==> src/rtl/wallace_tree_pkg.sv <==
// Shared widths and layer sizing for the fp16 significand multiplier.
// Row counts per Wallace layer: 11 -> 8 -> 6 -> 4 -> 3 -> 2.
package wallace_tree_pkg;

  localparam int N_BITS = 11;
  localparam int P_BITS = 22;
  localparam int LAYERS = 5;

  typedef logic [N_BITS-1:0] operand_t;
  typedef logic [P_BITS-1:0] product_t;

  // Rows entering layer l (l = LAYERS is the CPA input).
  function automatic int row_cnt(input int l);
    int n;
    n = N_BITS;
    for (int k = 0; k < l; k++)
      n = 2 * (n / 3) + (n % 3);
    return n;
  endfunction

endpackage

==> src/rtl/wallace_tree_full_adder.sv <==
// 3:2 carry-save cell used across all reduction layers.
// Ports: a, b, cin -> sum, cout.
module full_adder (
  input  logic a,
  input  logic b,
  input  logic cin,
  output logic sum,
  output logic cout
);

  assign sum  = a ^ b ^ cin;
  assign cout = (a & b) | (cin & (a ^ b));

endmodule

==> src/rtl/wallace_tree.sv <==
// Unsigned 11x11 Wallace-tree multiplier, product registered once.
// Ports: clk, rst (sync, active-high), a, b -> out (22-bit a*b).
module wallace_tree
  import wallace_tree_pkg::*;
(
  input  logic               clk,
  input  logic               rst,
  input  logic [N_BITS-1:0]  a,
  input  logic [N_BITS-1:0]  b,
  output logic [P_BITS-1:0]  out
);

  // rows[l][r]: row r entering layer l; slots past row_cnt(l) tie to 0.
  logic [P_BITS-1:0] rows [0:LAYERS][0:N_BITS-1];
  logic [P_BITS-1:0] cpa;

  genvar i, l, g, k;

  for (i = 0; i < N_BITS; i++) begin : g_pp
    assign rows[0][i] =
      {{(P_BITS-N_BITS){1'b0}}, a & {N_BITS{b[i]}}} << i;
  end

  for (l = 0; l < LAYERS; l++) begin : g_layer
    localparam int CUR = row_cnt(l);
    localparam int GRP = CUR / 3;
    localparam int REM = CUR % 3;
    localparam int NXT = 2 * GRP + REM;

    for (g = 0; g < GRP; g++) begin : g_grp
      logic [P_BITS-1:0] s;
      logic [P_BITS-2:0] c;

      for (k = 0; k < P_BITS - 1; k++) begin : g_fa
        full_adder u_fa (
          .a    (rows[l][3*g][k]),
          .b    (rows[l][3*g+1][k]),
          .cin  (rows[l][3*g+2][k]),
          .sum  (s[k]),
          .cout (c[k])
        );
      end

      // Top column's carry would land at bit 22; the product
      // never reaches it, so only the sum is formed.
      assign s[P_BITS-1] = rows[l][3*g][P_BITS-1]
                         ^ rows[l][3*g+1][P_BITS-1]
                         ^ rows[l][3*g+2][P_BITS-1];

      assign rows[l+1][2*g]   = s;
      assign rows[l+1][2*g+1] = {c, 1'b0};
    end

    for (k = 0; k < REM; k++) begin : g_pass
      assign rows[l+1][2*GRP+k] = rows[l][3*GRP+k];
    end

    for (k = NXT; k < N_BITS; k++) begin : g_tie
      assign rows[l+1][k] = '0;
    end
  end

  assign cpa = rows[LAYERS][0] + rows[LAYERS][1];

  always_ff @(posedge clk) begin
    if (rst) out <= '0;
    else     out <= cpa;
  end

endmodule

==> config.mk <==
export PLATFORM = ihp-sg13g2
export DESIGN_NAME = wallace_tree
export DESIGN_NICKNAME = d
export VERILOG_FILES = /design/src/rtl/wallace_tree_pkg.sv /design/src/rtl/wallace_tree_full_adder.sv /design/src/rtl/wallace_tree.sv
export SDC_FILE = /design/constraint.sdc
export NUM_CORES = 1
export LEC_CHECK = 0
export ABC_AREA = 1
export BUFFER_PORTS_ARGS = -buffer_cell sg13g2_buf_4
export CAP_MARGIN = 20
export CORE_MARGIN = 24
export CORE_UTILIZATION = 38
export CTS_CLUSTER_SIZE = 8
export DETAILED_ROUTE_END_ITERATION = 10
export PLACE_DENSITY_LB_ADDON = 0.3
export SLEW_MARGIN = 20
export SYNTH_ARGS = -nofsm -noshare
export SYNTH_HDL_FRONTEND = slang
export SYNTH_SLANG_ARGS = --single-unit
==> constraint.sdc <==
create_clock -name clk -period 4.3 [get_ports clk]
set_input_delay 0.645 -clock clk [delete_from_list [all_inputs] [get_ports clk]]
set_output_delay 0.645 -clock clk [all_outputs]
set_load 0.05 [all_outputs]
* Word-level counts from Yosys, hierarchy flattened *
Cells that the tools add are included.

storage, ports and cells
  register bits after elaboration = 22
  bits of input ports = 24
  output and inout port bits = 22
  logic and storage cells = 489

operators by class
  add/subtract/negate cells = 1
  bitwise gates (word level) = 487

operators by type and width
  kind            count
  $and 1x1->1     196
  $xor 1x1->1     196
  $and 11x11->11  11
  $or 1x1->1      84
  $add 21x22->22  1

* Logic depth before layout (Yosys ltp) *
  depth after elaboration = 17
  depth in mapped cells = 36
  gate-level depth less buffers = 35

* Modules after synthesis *
From an unflattened synthesis, not the netlist that was laid out.

unflattened totals
  cells, all modules = 2579
  area, all modules = 21435.3 sq um

modules (own cells, without submodules)
  module        instances  cells each  area each (sq um)  seq. area each (sq um)
  full_adder    189        11          88.9               0.0
  wallace_tree  1          500         4632.2             1077.8

* Least setup slack after synthesis *
Ideal clock, no wire load.

  path type = input port to flip-flop
  start = input port a[8]
  end = register out[21]
  setup time = 0.124 ns
  arrival = 2.968 ns
  data required time = 4.176 ns
  path slack = 1.208 ns
  cell stages on the path = 31
  path buffers = 1
  path through = buf_8 > inv_1 > o21ai_1 > nand2_2 > xnor2_1 > xor2_1 > xor2_1 > xnor2_1 > nand2_1 > nand2_1 > xnor2_1 > xor2_1 > xor2_1 > inv_1 > nand2_1 > nand2_2 > xnor2_1 > nand2_2 > nand2_2 > nand2_2 > nand2_2 > nand3_1 > nand2_2 > nand2_2 > nand2_2 > nand3_1 > nand2_2 > nand2_2 > nand2_2 > nand2_2 > a21oi_2

on the way
  word-level cells in the longest chain between the ends = 17
  elaborated cells on any way between the ends = 265
  those cells by class = add/sub: 1; bitwise: 264

ends and longest elaborated chain
  item                  line                                                          source
  from (decl)           wallace_tree.sv:8                                             input logic [N_BITS-1:0] a,
  $and 11x11->11        wallace_tree.sv:21                                            {{(P_BITS-N_BITS){1'b0}}, a & {N_BITS{b[i]}}} << i;
  $xor 1x1->1           wallace_tree_full_adder.sv:11, wallace_tree_full_adder.sv:12
  $and 1x1->1           wallace_tree_full_adder.sv:12                                 assign cout = (a & b) | (cin & (a ^ b));
  $or 1x1->1            wallace_tree_full_adder.sv:12
  $xor 1x1->1           wallace_tree_full_adder.sv:11, wallace_tree_full_adder.sv:12
  $and 1x1->1           wallace_tree_full_adder.sv:12
  $or 1x1->1            wallace_tree_full_adder.sv:12
  $xor 1x1->1           wallace_tree_full_adder.sv:11, wallace_tree_full_adder.sv:12
  $and 1x1->1           wallace_tree_full_adder.sv:12
  $or 1x1->1            wallace_tree_full_adder.sv:12
  $xor 1x1->1           wallace_tree_full_adder.sv:11, wallace_tree_full_adder.sv:12
  $and 1x1->1           wallace_tree_full_adder.sv:12
  $or 1x1->1            wallace_tree_full_adder.sv:12
  $xor 1x1->1           wallace_tree_full_adder.sv:11, wallace_tree_full_adder.sv:12
  $and 1x1->1           wallace_tree_full_adder.sv:12
  $or 1x1->1            wallace_tree_full_adder.sv:12
  $add 21x22->22 *      wallace_tree.sv:63                                            assign cpa = rows[LAYERS][0] + rows[LAYERS][1];
  to (signal assigned)  wallace_tree.sv:67                                            else out <= cpa;
  to (decl)             wallace_tree.sv:10                                            output logic [P_BITS-1:0] out

Mark *: on every way between the ends. The rest lies on a longest branch, timed or not.
A chain may end at the register's enable or synchronous reset.

* Worst setup path in the final report *
  start = input port b[1]
  end = register out[20]

on the way
  word-level cells in the longest chain between the ends = 17
  elaborated cells on any way between the ends = 238
  those cells by class = add/sub: 1; bitwise: 237

ends and longest elaborated chain
  item              line                                                          source
  from (decl)       wallace_tree.sv:9                                             input logic [N_BITS-1:0] b,
  $and 11x11->11 *  wallace_tree.sv:21
  $xor 1x1->1       wallace_tree_full_adder.sv:11, wallace_tree_full_adder.sv:12
  $and 1x1->1       wallace_tree_full_adder.sv:12
  $or 1x1->1        wallace_tree_full_adder.sv:12
  $xor 1x1->1       wallace_tree_full_adder.sv:11, wallace_tree_full_adder.sv:12
  $and 1x1->1       wallace_tree_full_adder.sv:12
  $or 1x1->1        wallace_tree_full_adder.sv:12
  $xor 1x1->1       wallace_tree_full_adder.sv:11, wallace_tree_full_adder.sv:12
  $and 1x1->1       wallace_tree_full_adder.sv:12
  $or 1x1->1        wallace_tree_full_adder.sv:12
  $xor 1x1->1       wallace_tree_full_adder.sv:11, wallace_tree_full_adder.sv:12
  $and 1x1->1       wallace_tree_full_adder.sv:12
  $or 1x1->1        wallace_tree_full_adder.sv:12
  $xor 1x1->1       wallace_tree_full_adder.sv:11, wallace_tree_full_adder.sv:12
  $and 1x1->1       wallace_tree_full_adder.sv:12
  $or 1x1->1        wallace_tree_full_adder.sv:12
  $add 21x22->22 *  wallace_tree.sv:63

Marks and branches as above.

==> impl_metrics.env <==
export IMPL_outcome="complete, no violations"
export IMPL_clk_pin_slew_ns=0.03
export IMPL_drv_cap=0
export IMPL_drt_pass1_iter_count=4
export IMPL_via_count=4791
export IMPL_ys_flop_type="dfrbpq_1"
export IMPL_first_iter_violations=146
export IMPL_reg_top3="out (22)"
export IMPL_antenna_found_initial=0
export IMPL_worst_path_max_fanout=5
export IMPL_layout_commonest_cell="nand2_1"
export IMPL_startpoint_type="input pin"
export IMPL_cp_required_ns=4.32
export IMPL_fmax_mhz=293
export IMPL_crit_path_end_kind="flip-flop"
export IMPL_clock_path_buffers=2
export IMPL_ir_drop_uv=15500
export IMPL_cts_tree="built"
export IMPL_syn_to_final_growth_pct=7.01
export IMPL_portBuffers=45
export IMPL_syn_cell_area_sq_mm=0.00901
export IMPL_holdWs_ns=0.699
export IMPL_die_h_microns=202
export IMPL_critical_path_arrival_ns=3.44
export IMPL_ys_seq_elements=22
export IMPL_postCtsSetupBuffers=0
export IMPL_rsz0062_at_grt="false"
export IMPL_worst_pin_slew_ns=0.320
export IMPL_pre_cts_ws_ns=0.723
export IMPL_nets=941
export IMPL_grt_pass1_wl_microns=27100
export IMPL_setup_slack_ns=0.884
export IMPL_max_flop_register="out"
export IMPL_finalHoldViolCount=0
export IMPL_ios=46
export IMPL_period_share_pct=79.4
export IMPL_drive_gt1_share_pct=11.2
export IMPL_globalRouteOverflowTotal=0
export IMPL_cts_hold_fix_buffers=0
export IMPL_rows=40
export IMPL_dp_hpwl_microns=14500
export IMPL_synth_warnings=1
export IMPL_final_setup_tns_ns=0
export IMPL_worstSetupPathType="in2reg"
export IMPL_core_area_sq_mm=0.0232
export IMPL_fin_cells=917
export IMPL_setup_violations_final=0
export IMPL_slew_viol_final=0
export IMPL_drtAntennaViolNets=0
export IMPL_yosysSeqAreaShare_pct=12.0
export IMPL_min_period_ns=3.42
export IMPL_start_util_pct=38.8
export IMPL_power_density_mw_per_mm2=208
export IMPL_num_antenna_cells=0
export IMPL_p_leak_nw=880
export IMPL_slowest_stage="xor2_1"
export IMPL_slew_headroom_pct=87.2
export IMPL_cts_num_sinks=22
export IMPL_drc=0
export IMPL_grt_max_degree=9
export IMPL_floorplan_die_width_microns=202
export IMPL_nWellTaps=0
export IMPL_place_congestion=0.483
export IMPL_grt_use_total_pct=5.38
export IMPL_floorplan_die_area_sq_mm=0.0408
export IMPL_ys_types=32
export IMPL_post_drt_wl_per_cell_microns=17.6
export IMPL_via_per_inst=5.22
export IMPL_max_stage_delay_ns=0.19
export IMPL_routed_wl_microns=16200
export IMPL_place_inst=910
export IMPL_synthesis_instances=846
export IMPL_root_buffer="buf_8"
export IMPL_drv_fanout=0
export IMPL_post_cts_resized=0
export IMPL_syn_area_per_cell_sq_um=10.7
export IMPL_grt_pass1_vias=4928
export IMPL_hp_class="in2reg"
export IMPL_final_cell_mix="nand2_1, xnor2_1, inv_1"
export IMPL_path_common_cell="nand2_2"
export IMPL_htree_levels=2
export IMPL_largest_reg_flops=22
export IMPL_cts_buffers=5
## kinds of logic (layout without fill, tap and decap cells)
logic type	count (synthesis)	in the layout	share of synthesized area, %
AO/OA/AOI/OAI	109	109	11.5
XOR/XNOR	160	160	25.8
buffers and inverters	117	167	11.0
flip-flops	22	22	12.0
other	1	22	0.0805
AND/OR/NAND/NOR	437	437	39.8
## where the power goes
group / switching (mW) / total (mW) / internal (mW)
registers: 0.0114 / 0.392 / 0.380
clock network: 0.0530 / 0.141 / 0.0871
logic: 0.859 / 1.48 / 0.619
## metal layers
metal	GRT usage, %	share of wire (%)	wire, microns
Metal3	9.83	50	8050
Metal5	0	0.043	7
Metal4	0.138	1.3	217
Metal2	11.7	49	7880
## per-stage QoR
| step | util [%] | area [sq um] | power [mW] |
|---|---|---|---|
| 6_report | 41.5 | 9640 | 2.01 |
| 3_3_place_gp | 41.0 | 9510 | 1.86 |
| 4_1_cts | 41.5 | 9640 | 2.03 |
| 5_1_grt | 41.5 | 9640 | 2.21 |
| 2_1_floorplan | - | 9160 | 1.65 |
| 3_5_place_dp | 41.0 | 9510 | 1.88 |
## worst max-delay path, delay by kind of cell
family | cells | cell delay (ns)
buffers and inverters | 4 | 0.35
xor gates and xnor gates | 8 | 1.21
and+or+nand+nor | 19 | 1.10
AOI/OAI and AO/OA | 1 | 0.15
## Yosys cell counts, types with 11 or more instances
library cell  instances  area share (%)
a21oi_1              66             6.6
and2_1               20             2.0
buf_8                11             2.9
dfrbpq_1             22              12
inv_1                86             5.2
nand2_1             191              15
nand2_2              38             4.6
nand2b_1             26             2.6
nand3_1              28             2.8
nor2_1               82             6.6
nor2b_1              25             2.5
o21ai_1              32             3.2
xnor2_1              90              14
xor2_1               70              11
## path summary, 6_finish.rpt
| path | start | endpoint | slack (ns) | cells past startpoint |
|---|---|---|---|---|
| worst max-delay path | b[1] | out[20]$_SDFF_PP0_ | 0.88 | 32 |
| worst min-delay path | a[0] | out[0]$_SDFF_PP0_ | 0.70 | 2 |
## cell type report
| cell class | count | area (sq um) |
|---|---|---|
| Multi-Input combinational cell | 706 | 6940 |
| Clock buffer | 5 | 118 |
| Clock inverter | 2 | 10.9 |
| Inverter | 91 | 512 |
| Timing Repair Buffer | 69 | 827 |
| Tie cell | 22 | 160 |
| Fill cell | 1569 | 13600 |
| Sequential cell | 22 | 1080 |
(Power assumes the default switching activity.)
